File: config.mk
export PLATFORM = asap7
export DESIGN_NAME = puf_eval_ctrl
export DESIGN_NICKNAME = d
export VERILOG_FILES = /design/src/rtl/puf_pkg.sv /design/src/rtl/puf_challenge_decode.sv /design/src/rtl/puf_eval_ctrl.sv
export SDC_FILE = /design/constraint.sdc
export NUM_CORES = 1
export LEC_CHECK = 0
export ABC_AREA = 1
export BUFFER_PORTS_ARGS = -buffer_cell BUFx2_ASAP7_75t_R
export CELL_PAD_IN_SITES_DETAIL_PLACEMENT = 0
export CELL_PAD_IN_SITES_GLOBAL_PLACEMENT = 2
export CORE_MARGIN = 1
export CORE_UTILIZATION = 42
export CORNER = TC
export CTS_CLUSTER_DIAMETER = 40
export DETAILED_ROUTE_END_ITERATION = 6
export PLACE_DENSITY_LB_ADDON = 0.1
export SETUP_SLACK_MARGIN = 40.0
export SLEW_MARGIN = 20
export SYNTH_ARGS = -nofsm -noshare
export SYNTH_HDL_FRONTEND = slang
export SYNTH_SLANG_ARGS = --single-unit
File: constraint.sdc
# times in ps, capacitances in fF
create_clock -name clk -period 990 [get_ports clk]
set_input_delay 99 -clock clk [delete_from_list [all_inputs] [get_ports clk]]
set_output_delay 99 -clock clk [all_outputs]
set_load 2 [all_outputs]
File: src/rtl/puf_pkg.sv
// Shared types, constants and index helper for the TERO-PUF evaluation controller.
package puf_pkg;

  localparam int N_BATCH       = 10;
  localparam int N_ROW         = 8;
  localparam int RESP_W        = N_BATCH * N_ROW;
  localparam int TERO_IDX_W    = 12;
  localparam int MAX_CHALLENGE = 119;

  typedef enum logic [2:0] {
    IDLE,
    DECODE,
    CLEAR,
    SETTLE,
    COUNT,
    CAPTURE,
    FINISH
  } state_t;

  typedef enum logic {
    PHASE_I,
    PHASE_J
  } phase_t;

  // Loop number inside the array: 16 loops per row group, 128 per batch.
  function automatic logic [TERO_IDX_W-1:0] tero_index(
    input logic [3:0] idx,
    input logic [3:0] k,
    input logic [2:0] l
  );
    return (TERO_IDX_W'(idx) << 3) + (TERO_IDX_W'(k) << 7) + TERO_IDX_W'(l);
  endfunction

endpackage

File: src/rtl/puf_challenge_decode.sv
// Combinational challenge decode into the two compared loop indices i and j.
module puf_challenge_decode
  import puf_pkg::*;
(
  input  logic [7:0] challenge,
  output logic [3:0] idx_i,
  output logic [3:0] idx_j,
  output logic       valid
);

  logic [3:0] a;
  logic [3:0] b;
  logic [3:0] c;
  logic [4:0] d;

  // NOTE: every output of a combinational block gets a value on every path,
  // otherwise synthesis infers a latch to hold the old value.
  always_comb begin
    a = challenge[7:4];
    b = challenge[3:0];
    c = a + 4'd1;
    d = {1'b0, b} + {1'b0, c};
    if (d[4]) begin
      idx_i = ~c;
      idx_j = b;
    end else begin
      idx_i = a;
      idx_j = d[3:0];
    end
    valid = (challenge <= 8'(MAX_CHALLENGE));
  end

endmodule

File: src/rtl/puf_eval_ctrl.sv
// Sequences a full TERO-PUF evaluation: 80 (i,j) loop pairs measured through the
// shared select/enable/counter datapath, one comparison bit stored per pair.
module puf_eval_ctrl
  import puf_pkg::*;
#(
  parameter int CNT_W         = 16,
  parameter int SETTLE_CYCLES = 16,
  parameter int WINDOW_CYCLES = 1024
) (
  input  logic                  clk,
  input  logic                  reset,
  input  logic                  start,
  input  logic                  abort,
  input  logic [7:0]            challenge_in,
  input  logic [CNT_W-1:0]      tero_cnt_in,
  output logic [TERO_IDX_W-1:0] tero_sel,
  output logic                  tero_clr,
  output logic                  tero_en,
  output logic                  busy,
  output logic                  done,
  output logic                  err,
  output logic [RESP_W-1:0]     response
);

  localparam int TIMER_MAX = (SETTLE_CYCLES > WINDOW_CYCLES) ? SETTLE_CYCLES : WINDOW_CYCLES;
  localparam int TIMER_W   = $clog2(TIMER_MAX) + 1;
  localparam logic [TIMER_W-1:0] SETTLE_LAST = TIMER_W'(SETTLE_CYCLES - 1);
  localparam logic [TIMER_W-1:0] WINDOW_LAST = TIMER_W'(WINDOW_CYCLES - 1);

  state_t             state_q;
  state_t             state_d;
  phase_t             phase_q;
  logic [7:0]         ch_q;
  logic [3:0]         k_q;
  logic [2:0]         l_q;
  logic [TIMER_W-1:0] timer_q;
  logic [CNT_W-1:0]   cnt_i_q;

  logic [3:0]            dec_i;
  logic [3:0]            dec_j;
  logic                  dec_valid;
  logic [TERO_IDX_W-1:0] cur_sel;
  logic                  settle_done;
  logic                  window_done;
  logic                  last_row;
  logic                  last_pair;
  logic [6:0]            resp_idx;

  puf_challenge_decode u_decode (
    .challenge (ch_q),
    .idx_i     (dec_i),
    .idx_j     (dec_j),
    .valid     (dec_valid)
  );

  assign cur_sel     = tero_index((phase_q == PHASE_I) ? dec_i : dec_j, k_q, l_q);
  assign settle_done = (timer_q == SETTLE_LAST);
  assign window_done = (timer_q == WINDOW_LAST);
  assign last_row    = (l_q == 3'(N_ROW - 1));
  assign last_pair   = last_row && (k_q == 4'(N_BATCH - 1));
  assign resp_idx    = 7'(int'(k_q) * N_ROW + int'(l_q));

  // NOTE: sequential state uses non-blocking assignments so every register
  // samples the pre-edge values, independent of statement order.
  always_ff @(posedge clk or posedge reset) begin
    if (reset) begin
      state_q <= IDLE;
    end else begin
      state_q <= state_d;
    end
  end

  // Outputs are decoded from the state, so an asynchronous reset drops
  // tero_en and every other output in the same cycle.
  always_comb begin
    state_d  = state_q;
    tero_sel = '0;
    tero_clr = 1'b0;
    tero_en  = 1'b0;
    busy     = 1'b0;
    done     = 1'b0;
    err      = 1'b0;

    case (state_q)
      IDLE: begin
        if (start) state_d = DECODE;
      end
      DECODE: begin
        if (dec_valid) begin
          busy    = 1'b1;
          state_d = CLEAR;
        end else begin
          done    = 1'b1;
          err     = 1'b1;
          state_d = IDLE;
        end
      end
      CLEAR: begin
        busy     = 1'b1;
        tero_clr = 1'b1;
        tero_sel = cur_sel;
        state_d  = SETTLE;
      end
      SETTLE: begin
        busy     = 1'b1;
        tero_sel = cur_sel;
        if (settle_done) state_d = COUNT;
      end
      COUNT: begin
        busy     = 1'b1;
        tero_en  = 1'b1;
        tero_sel = cur_sel;
        if (window_done) state_d = CAPTURE;
      end
      CAPTURE: begin
        busy     = 1'b1;
        tero_sel = cur_sel;
        state_d  = (phase_q == PHASE_J && last_pair) ? FINISH : CLEAR;
      end
      FINISH: begin
        done    = 1'b1;
        state_d = IDLE;
      end
      default: state_d = IDLE;
    endcase

    // Abort overrides any transition once a run is under way.
    if (state_q != IDLE && abort) state_d = IDLE;
  end

  // NOTE: the response register is reset like any other flop; it is only
  // 80 bits of control state, not a memory array.
  always_ff @(posedge clk or posedge reset) begin
    if (reset) begin
      ch_q     <= '0;
      k_q      <= '0;
      l_q      <= '0;
      phase_q  <= PHASE_I;
      timer_q  <= '0;
      cnt_i_q  <= '0;
      response <= '0;
    end else if (state_q == IDLE) begin
      if (start) begin
        ch_q     <= challenge_in;
        response <= '0;
      end
      k_q     <= '0;
      l_q     <= '0;
      phase_q <= PHASE_I;
      timer_q <= '0;
    end else if (abort) begin
      k_q      <= '0;
      l_q      <= '0;
      phase_q  <= PHASE_I;
      timer_q  <= '0;
      response <= '0;
    end else begin
      case (state_q)
        SETTLE: timer_q <= settle_done ? '0 : timer_q + TIMER_W'(1);
        COUNT:  timer_q <= window_done ? '0 : timer_q + TIMER_W'(1);
        CAPTURE: begin
          if (phase_q == PHASE_I) begin
            cnt_i_q <= tero_cnt_in;
            phase_q <= PHASE_J;
          end else begin
            // Ties resolve to 0: only a strictly faster loop i yields a 1.
            response[resp_idx] <= (cnt_i_q > tero_cnt_in);
            phase_q            <= PHASE_I;
            if (last_row) begin
              l_q <= '0;
              k_q <= last_pair ? 4'd0 : k_q + 4'd1;
            end else begin
              l_q <= l_q + 3'd1;
            end
          end
        end
        default: ;
      endcase
    end
  end

endmodule

# After elaboration in Yosys (flattened, before gate mapping)
# Index checks and enable logic that the tools add are counted.
# op_classes
addsub,8
mul,0
div_mod_pow,0
n_lt_le_gt_ge,4
eq_ne,14
shifts,0
n_mux,46
n_bitwise,4
reduce_logical,17
# op_table
operator,n
two-way mux 80 bit,5
bitwise mux 80 bit,1
two-way mux 11 bit,4
two-way mux 4 bit,9
two-way mux 3 bit,10
case mux 11 bit (2 select lines),1
case mux 3 bit (6 select lines),1
greater-than comparator 16 bit,1
adder 12 x 3 -> 12 bit,1
adder 7 x 11 -> 12 bit,1
"equality test 3 bit, second input constant",4
two-way mux 12 bit,1
nonzero test 3 bit,4
"adder 11 x 1 -> 11 bit, second input constant",1
"equality test 11 x 10 -> 1 bit, second input constant",1
"equality test 11 x 4 -> 1 bit, second input constant",1
two-way mux 1 bit,10
"!= test 3 bit, second input constant",3
AND reduction 3 bit,3
"adder 4 x 1 -> 4 bit, second input constant",2
"<= comparator 8 x 7 -> 1 bit, second input constant",1
"< comparator 7 x 8 -> 1 bit, second input constant",1
adder 7 x 3 -> 7 bit,1
demux 1 bit (select 7 bit),1
other kinds (17),25
# word_totals
regBits,126
latch_bits,0
mem_bits_rw,0
mem_bits_ro,0
inputBits,28
out_inout_bits,97
elab_cells,101
mem_count,0

# Logic depth before layout (Yosys ltp)
# Gate-level depths: netlist (run 1).
# depth
depth_word,10
ltp_mapped,11

# By module
# Synthesis (run 1) repeated with hierarchy kept, for this count alone.
# hier_totals
cells_unflattened,966
hier_area_um2,126.307
# modules_own_cells
module,n_inst,cells_per_inst,area_each_um2
puf_eval_ctrl,1,905,120.081
puf_challenge_decode,1,61,6.226

# Least setup slack after synthesis (run 1)
# No wires, ideal clock.
# synth_timing
path_type,register to output
start,register ch_q[4]
end,output port tero_sel[3]
arrival_ps,336.9
t_required_ps,891.0
slack_ps,554.1
stages_incl_launch_ff,11
path_buffers,0
cell_sequence,DFFASRHQNx1 > INVx1 > NOR2x1 > FAx1 > INVx1 > FAx1 > NAND2x1 > NAND2x1 > AND3x1 > OAI21x1 > AOI21x1
# synth_between
elab_chain_len,7
# synth_lines
element,line_no,text
"start, declared",puf_eval_ctrl.sv:33,logic [7:0] ch_q;
"start signal, assigned",puf_eval_ctrl.sv:144,ch_q <= challenge_in;
adder 4 x 1 -> 4 bit,puf_challenge_decode.sv:21,c = a + 4'd1;
adder 4 x 4 -> 5 bit / NOT 4 bit (equally long branches),"puf_challenge_decode.sv:22, puf_challenge_decode.sv:24",
two-way mux 4 bit,puf_challenge_decode.sv:23,if (d[4]) begin
two-way mux 4 bit *,puf_eval_ctrl.sv:56,"assign cur_sel = tero_index((phase_q == PHASE_I) ? dec_i : dec_j, k_q, l_q);"
adder 7 x 11 -> 12 bit *,puf_pkg.sv:31,return (TERO_IDX_W'(idx) << 3) + (TERO_IDX_W'(k) << 7) + TERO_IDX_W'(l);
adder 12 x 3 -> 12 bit *,puf_pkg.sv:31,
two-way mux 12 bit *,puf_eval_ctrl.sv:84,case (state_q)
"end, declared",puf_eval_ctrl.sv:16,"output logic [TERO_IDX_W-1:0] tero_sel,"
# Mark *: on every way between the ends. The rest lies on a longest branch, timed or not.

# Final worst setup path (run 1)
# Ends and elaborated chain as after synthesis.

==> summary.txt, run 1 <==
Pwr
  • Psw: 275.9 µW
  • Pleak: 104.6 nW
  • P per Cell Area: 4290 nW/µm²
  • Gate power share: 50.7%
  • Reg power frac: 23.2%
  • Peak VDD IR: 1.685 mV
  • P_int: 328.4 µW
  • Clock network power share: 26.1%
  • Switching fraction of total power: 45.65%

Route
  • Post-route ant nets: 0
  • Iter 0 DRT Violations: 160
  • Final WL: 2961 µm
  • Via/cell ratio: 7.062
  • Pre-antenna DRT Iters: 4
  • DRC viols: 0
  • Avg WL per Cell: 2.281 µm
  • Number of vias in the routed layout: 9166

Synthesis
  • Async S/R FF share, synth: 100.0%
  • Post-synth top area share: 38.91%
  • Largest family of logic cells by synthesized area: compound AO/OA/AOI/OAI gates
  • Main area contributors after synthesis: DFFASRHQNx1 (39%), AO21x1 (14%), OAI21x1 (8.6%)
  • YS warnings: 1
  • Post-synthesis compound-gate area fraction: 27.11%
  • Post-Syn Area: 122.8 µm²
  • Synthesized flop and latch total: 126
  • Sequential share of the synthesized area: 38.91%
  • Synth cell types: 36
  • Synthesized-area fraction occupied by and/or/nand/nor cells: 20.97%
  • Post-synthesis adder-cell area fraction: 0.4394%
  • Cell count after synthesis: 951
  • Xor-xnor portion of the synthesized cell area: 2.233%
  • Dominant cell type by area after synthesis: DFFASRHQNx1
  • Post-Syn Area per Cell: 0.1291 µm²
  • Main synth FF type: DFFASRHQNx1

Layout
  • Antenna diodes: 0
  • Most common cell after layout, fill and taps aside: AO21x1
  • Footprint of the multi-input gates: 62.31 µm²
  • Layout cell share with drive strength beyond 1: 19.28%
  • Sequential Area: 47.76 µm²
  • Final Util: 48.53%
  • Fill cells: 1716
  • Synth-to-Final Area Change: 14.75%
  • # nets final: 1191
  • Commonest non-fill, non-tap cells in the layout: AO21x1 (196), INVx1 (142), DFFASRHQNx1 (126), TIEHIx1 (126), BUFx2 (126)

Timing
  • Skew final: 5.758 ps
  • Fin crit share: 57.38%
  • Setup violations, final: 0
  • Final min period: 568.0 ps
  • Max Slew Vio Count: 0
  • Hold slack: 37.05 ps
  • Slew Limit Headroom: 24.01%
  • Setup TNS: 0 ps
  • Final hold vios: 0
  • Fmax: 1761 MHz
  • Actual slew at the worst max-slew pin: 243.2 ps
  • Unrepaired setup endpoints after global routing: false

Setup path
  • Startpoint Class: register
  • RR Startpoint: state_q[1]
  • Required @ worst endpoint: 891 ps
  • R2R setup slack: 473 ps
  • Worst reg-to-reg path cell count: 8
  • Setup Crit Path Kind: reg2out
  • End of the worst register-to-register path: response[59]
  • WP data arrival: 469 ps
  • CP max FO: 6
  • Setup crit end kind: primary output

Global route
  • Vias in the first global route: 8494
  • Gr ovfl total: 0
  • Total GRT Usage: 9.968%
  • GRT M2 Usage: 22.24%
  • M3 usage in global routing: 20.85%
  • Largest net degree at the start of global routing: 83
  • M4 Track Usage GR: 3.343%
  • Global-route wire length before repair: 4570 µm
  • Gr busiest metal: M2

CTS
  • # Post-CTS Setup Buffers: 0
  • Max H-tree Level: 4
  • Post_cts resized: 0
  • Root Buffer: BUFx4
  • Hold buffers post-CTS: 0
  • Clock Latency Late Sink: 85 ps
  • CTS tree: done
  • Clock Path Buffers: 2
  • CTS sink cnt: 126
  • CTS buffer count: 17
  • CTS clk-pin slew, worst paths: 15 ps

Hold path
  • Min-delay worst type: in2reg
  • Hold endpoint: ch_q[5]
  • Worst Hold Depth: 2
  • Worst hold start: challenge_in[5]

Floorplan
  • Die X-Extent: 19.10 µm
  • Core area: 290.3 µm²
  • IO Count: 125
  • # rows: 63
  • Starting Density: 42.29%
  • Die height: 19.10 µm
  • Die area: 364.7 µm²

Placed design
  • PortBufs: 123
  • RePlAce Congestion: 0.5427
  • Detailed Place HPWL: 1938 µm

Outcome
  • Status: complete, no violations

Run
  • Max_cap viols: 0
-- power groups by stage --
stage / Combinational (mW) / Sequential [mW] / Clock, mW
2_1_floorplan: 0.296 / 0.139 / 0
3_3_place_gp: 0.302 / 0.143 / 0
3_5_place_dp: 0.302 / 0.143 / 0
4_1_cts: 0.303 / 0.140 / 0.160
5_1_grt: 0.323 / 0.142 / 0.165
6_report: 0.306 / 0.140 / 0.158
-- layer usage --
| layer | vias to the layer above | share of wire, % | wire length, µm |
|---|---|---|---|
| M1 | 3481 | - | - |
| M2 | 5176 | 39 | 1161 |
| M3 | 425 | 51 | 1507 |
| M4 | 84 | 7.7 | 228 |
| M5 | 0 | 2.2 | 64 |
| M6 | 0 | 0 | 0 |
| M7 | - | 0 | 0 |
-- synth_stat cells (2+ instances only) --
library cell and count:
NOR3x1 2, OAI21x1 91, AND2x2 15, INVx1 143, NAND2x2 5, FAx1 2
AND3x1 33, AOI21x1 29, INVx2 5, BUFx2 41, AO21x1 196, OR3x1 3
DFFASRHQNx1 126, AND4x1 3, AOI22x1 2, NAND3x1 12, NOR2x2 10, OR4x1 72
OAI22x1 3, BUFx3 5, NAND2x1 38, NOR2x1 61, OA21x2 9, XNOR2x2 3
XOR2x2 13, AOI211x1 2, BUFx6f 18
-- critical path, cell delays in order, from the launching register on --
cell and delay [ps]:
DFFASRHQNx1 74, INVx1 30, NOR2x1 19, FAx1 25, INVx1 18, FAx1 38, NAND2x1 40, NAND2x1 49
AND3x1 37, OAI21x1 11, AOI21x1 14, BUFx2 27
-- cell families after synthesis --
kind of cell,count (synthesis)
XOR/XNOR,17
AO/OA/AOI/OAI,333
adder cells (fa/ha/maj),3
other,2
flip-flops,126
AND/OR/NAND/NOR,258
buffers and inverters,212
-- worst max path at each step --
stage,start,end,slack [ps],depth (start not counted)
after floorplan,reset,ch_q[0],552,1
after global placement,start,response[61],463,7
after detailed placement,start,response[15],461,7
after CTS,ch_q[4],tero_sel[3],415,11
after global routing,ch_q[4],tero_sel[5],390,12
final,ch_q[4],tero_sel[3],422,11
-- final cells by class --
class                      count  share of cell area [%]
clock buffer                  26                   3.333
clock inverter                 4                  0.2173
inverter                     148                   4.668
multi-input combinational    611                   44.24
sequential                   126                   33.91
tap                          126                   2.608
tie                          127                   3.943
timing repair buffer         130                   7.090
-- registers in the layout, indices dropped and copies added, names as in the netlist --
signal    cells
ch_q          8
k_q           4
timer_q      11
phase_q       1
response     80
l_q           3
state_q       3
cnt_i_q      16
-- per-stage QoR --
step                      cells  total power [mW]  instance area, µm²  setup slack, ps
final                      1298            0.6044               140.9            422.0
after global routing       1298            0.6297               140.9            389.5
after CTS                  1297            0.6033               140.4            415.5
after detailed placement   1267            0.4447               135.4            460.5
after global placement     1267            0.4442               135.4            463.0
after floorplan            1076            0.4344               128.2            552.1
Power figures use the tool's default switching activity.
==> run 2: changes to the inputs <==
--- a/config.mk
+++ b/config.mk
@@ -10,7 +10,7 @@
 export CELL_PAD_IN_SITES_DETAIL_PLACEMENT = 0
 export CELL_PAD_IN_SITES_GLOBAL_PLACEMENT = 2
 export CORE_MARGIN = 1
-export CORE_UTILIZATION = 42
+export CORE_UTILIZATION = 35
 export CORNER = TC
 export CTS_CLUSTER_DIAMETER = 40
 export DETAILED_ROUTE_END_ITERATION = 6
==> constraint.sdc (replaced) <==
# times in ps, capacitances in fF
create_clock -name clk -period 460 [get_ports clk]
set_input_delay 46 -clock clk [delete_from_list [all_inputs] [get_ports clk]]
set_output_delay 46 -clock clk [all_outputs]
set_load 2 [all_outputs]
==> run 2 against run 1 <==
Effect of this change: the run now ends with negative setup slack unresolved; worst hold slack worse by 30 ps; via count increased by 3.9%; die area increased by 18%; cell area is 4.3% higher; sequential power grew 120%; flip-flop and latch count is the same; clock skew down 0.86 ps; power rose by 130%; register-to-register slack worse by 410 ps; cell count is 5.9% higher; critical path type unchanged; critical endpoint is now tero_sel[5].
==> summary.txt, run 2 (synthesis results as in run 1) <==
Outcome
  • Status: finished, violations left (was complete, no violations)
  • Violated checks: negative setup slack

Global route
  • Global-route wire length before repair: 4858 µm (was 4570 µm)
  • Largest net degree at the start of global routing: 89 (was 83)
  • Gr ovfl total: 0 (unchanged)
  • Vias in the first global route: 8879 (was 8494)
  • Total GRT Usage: 9.047% (was 9.968%)

Route
  • Wl on M2: 1300 µm (was 1161 µm)
  • Top Layer Used: M5 (unchanged)
  • Via/cell ratio: 6.932 (was 7.062)
  • Post-route ant nets: 0 (unchanged)
  • Number of vias in the routed layout: 9524 (was 9166)
  • M4 WL post-DR: 215 µm (was 228 µm)
  • Avg WL per Cell: 2.318 µm (was 2.281 µm)
  • DRC viols: 0 (unchanged)
  • WL M3: 1600 µm (was 1507 µm)
  • Iter 0 DRT Violations: 197 (was 160)
  • Final WL: 3185 µm (was 2961 µm)
  • Pre-antenna DRT Iters: 4 (unchanged)

CTS
  • CTS sink cnt: 126 (unchanged)
  • Clock Path Buffers: 2 (unchanged)
  • Root Buffer: BUFx4 (unchanged)
  • CTS clk-pin slew, worst paths: 14 ps (was 15 ps)
  • CTS buffer count: 17 (unchanged)
  • Clock Latency Late Sink: 85 ps (about the same)
  • CTS tree: done (unchanged)
  • Max H-tree Level: 4 (unchanged)

Pwr
  • Tot Pwr: 1.371 mW (was 604.4 µW)
  • P per Cell Area: 9333 nW/µm² (was 4290 nW/µm²)
  • Gate power share: 51.6% (was 50.7%)
  • Clock network power share: 26.5% (was 26.1%)
  • Pleak: 111.7 nW (was 104.6 nW)
  • P_int: 756.8 µW (was 328.4 µW)
  • Psw: 613.8 µW (was 275.9 µW)
  • Switching fraction of total power: 44.78% (was 45.65%)
  • Peak VDD IR: 3.413 mV (was 1.685 mV)
  • Reg power frac: 21.9% (was 23.2%)

Setup path
  • Startpoint Class: register (unchanged)
  • Slowest-stage cell, CP: DFFASRHQNx1 (unchanged)
  • Setup Crit Path Kind: reg2out (unchanged)
  • Largest stage delay, worst path: 74 ps (about the same)
  • CP delay by family, top: buffers and inverters (was simple AND/OR/NAND/NOR gates)
  • Setup crit end kind: primary output (unchanged)
  • WP data arrival: 415 ps (was 469 ps)
  • CP bufs+invs: 5 (was 3)
  • R2R setup slack: 63 ps (was 473 ps)
  • Required @ worst endpoint: 414 ps (was 891 ps)
  • CP max FO: 5 (was 6)
  • Sequence of cells on the critical path: INVx2 > NOR2x1 > FAx1 > INVx1 > FAx1 > INVx1 > NAND2x2 > BUFx3 > AOI21x1 > OAI21x1 > AOI21x1 > BUFx3 (was INVx1 > NOR2x1 > FAx1 > INVx1 > FAx1 > NAND2x1 > NAND2x1 > AND3x1 > OAI21x1 > AOI21x1 > BUFx2)

Timing
  • Skew final: 4.902 ps (was 5.758 ps)
  • Fin crit share: 100.3%
  • Hold slack: 6.805 ps (was 37.05 ps)
  • Unrepaired setup endpoints after global routing: true (was false)
  • Slew Limit Headroom: 42.82% (was 24.01%)
  • Setup violations, final: 2 (was 0)
  • Final min period: 461.3 ps
  • Post-route worst setup slack: -1.280 ps (was 422.0 ps)
  • Final hold vios: 0 (unchanged)
  • Actual slew at the worst max-slew pin: 183.0 ps (was 243.2 ps)
  • Max Slew Vio Count: 0 (unchanged)
  • Fmax: 2168 MHz

Layout
  • Synth-to-Final Area Change: 19.63% (was 14.75%)
  • Fill cells: 1972 (was 1716)
  • Largest register by flop count: response (unchanged)
  • Antenna diodes: 0 (unchanged)
  • Most common cell after layout, fill and taps aside: AO21x1 (unchanged)
  • Biggest regs: response x80, cnt_i_q x16, timer_q x11 (unchanged)
  • Largest register FFs: 80 (unchanged)
  • # nets final: 1253 (was 1191)
  • Layout cell share with drive strength beyond 1: 23.95% (was 19.28%)
  • Commonest non-fill, non-tap cells in the layout: AO21x1 (196), BUFx2 (163), INVx1 (141) (was AO21x1 (196), INVx1 (142), DFFASRHQNx1 (126), TIEHIx1 (126), BUFx2 (126))

Floorplan
  • Die height: 20.73 µm (was 19.10 µm)
  • Die area: 429.7 µm² (was 364.7 µm²)
  • Core area: 348.1 µm² (was 290.3 µm²)
  • Starting Density: 35.27% (was 42.29%)
  • Die X-Extent: 20.73 µm (was 19.10 µm)
  • # rows: 69 (was 63)
  • IO Count: 125 (unchanged)

Hold path
  • Min-delay worst type: in2reg (unchanged)

Placed design
  • PortBufs: 123 (unchanged)
  • RePlAce Congestion: 0.5477 (was 0.5427)
  • Detailed Place HPWL: 2091 µm (was 1938 µm)
  • Setup WS pre-CTS: 39.83 ps (was 460.5 ps)

Run
  • Max_cap viols: 0 (unchanged)
==> run 2: cell types whose count changed in the layout (fill, tap and decap cells not counted), sizes merged <==
cell,change
BUF,+66
INV,-2
==> run 2: through the flow <==
stage	cells	TNS (ps)	instance area, µm²	utilization, %
floorplan	1076	0	128.2	-
global placement	1290	0	137.0	39.37
detailed placement	1290	0	137.0	39.37
CTS	1370	-45.31	146.5	42.08
global route	1374	-93.59	146.9	42.19
finish	1374	-2.297	146.9	42.19
==> run 2: worst paths after layout <==
kind | endpoint | cells after the start | startpoint
worst max-delay path | tero_sel[5] | 12 | ch_q[4]
worst min-delay path | cnt_i_q[1] | 3 | tero_cnt_in[1]
worst max register to register | response[36] | 8 | state_q[1]
worst min register to register | timer_q[0] | 1 | timer_q[0]
max in group asynchronous | response[67] | 4 | reset
min in group asynchronous | response[35] | 3 | reset
==> run 2: power by group through the flow <==
stage | Sequential [mW] | Clock, mW | Combinational [mW]
2_1_floorplan | 0.299 | 0 | 0.636
3_3_place_gp | 0.308 | 0 | 0.663
3_5_place_dp | 0.307 | 0 | 0.661
4_1_cts | 0.302 | 0.368 | 0.702
5_1_grt | 0.304 | 0.379 | 0.744
6_report | 0.301 | 0.363 | 0.707
==> run 2: metal layers <==
metal,up-vias,global-route usage [%]
M1,3606,-
M2,5406,20.72
M3,433,18.53
M4,79,2.715
M5,0,2.125
M6,0,0
M7,-,0
==> run 2: area by class of cell <==
| cell class | instances | area, µm² | area share (%) |
|---|---|---|---|
| Clock inverter | 2 | 0.1458 | 0.09928 |
| Tap cell | 138 | 4.024 | 2.740 |
| Sequential cell | 126 | 47.76 | 32.52 |
| Timing Repair Buffer | 192 | 14.84 | 10.11 |
| Inverter | 148 | 6.590 | 4.487 |
| Tie cell | 127 | 5.555 | 3.782 |
| Clock buffer | 30 | 5.278 | 3.594 |
| Multi-Input combinational cell | 611 | 62.66 | 42.67 |
==> run 2: what timing repair did <==
action / CTS / global route
setup buffers: 10 / 3
gates resized for setup: 10 / 1
hold endpoints to repair: 51 / 1
pin swaps: 12 / 2
endpoints found under the setup margin: 11 / 8
hold buffers: 38 / 1
==> run 2: worst reg2reg max path: stages, from the launching register on <==
cell,delay [ps]
DFFASRHQNx1,81
INVx2,21
OR3x1,29
NOR2x2,24
NOR2x2,49
NOR2x2,23
BUFx6f,41
AO21x1,95
OAI21x1,10
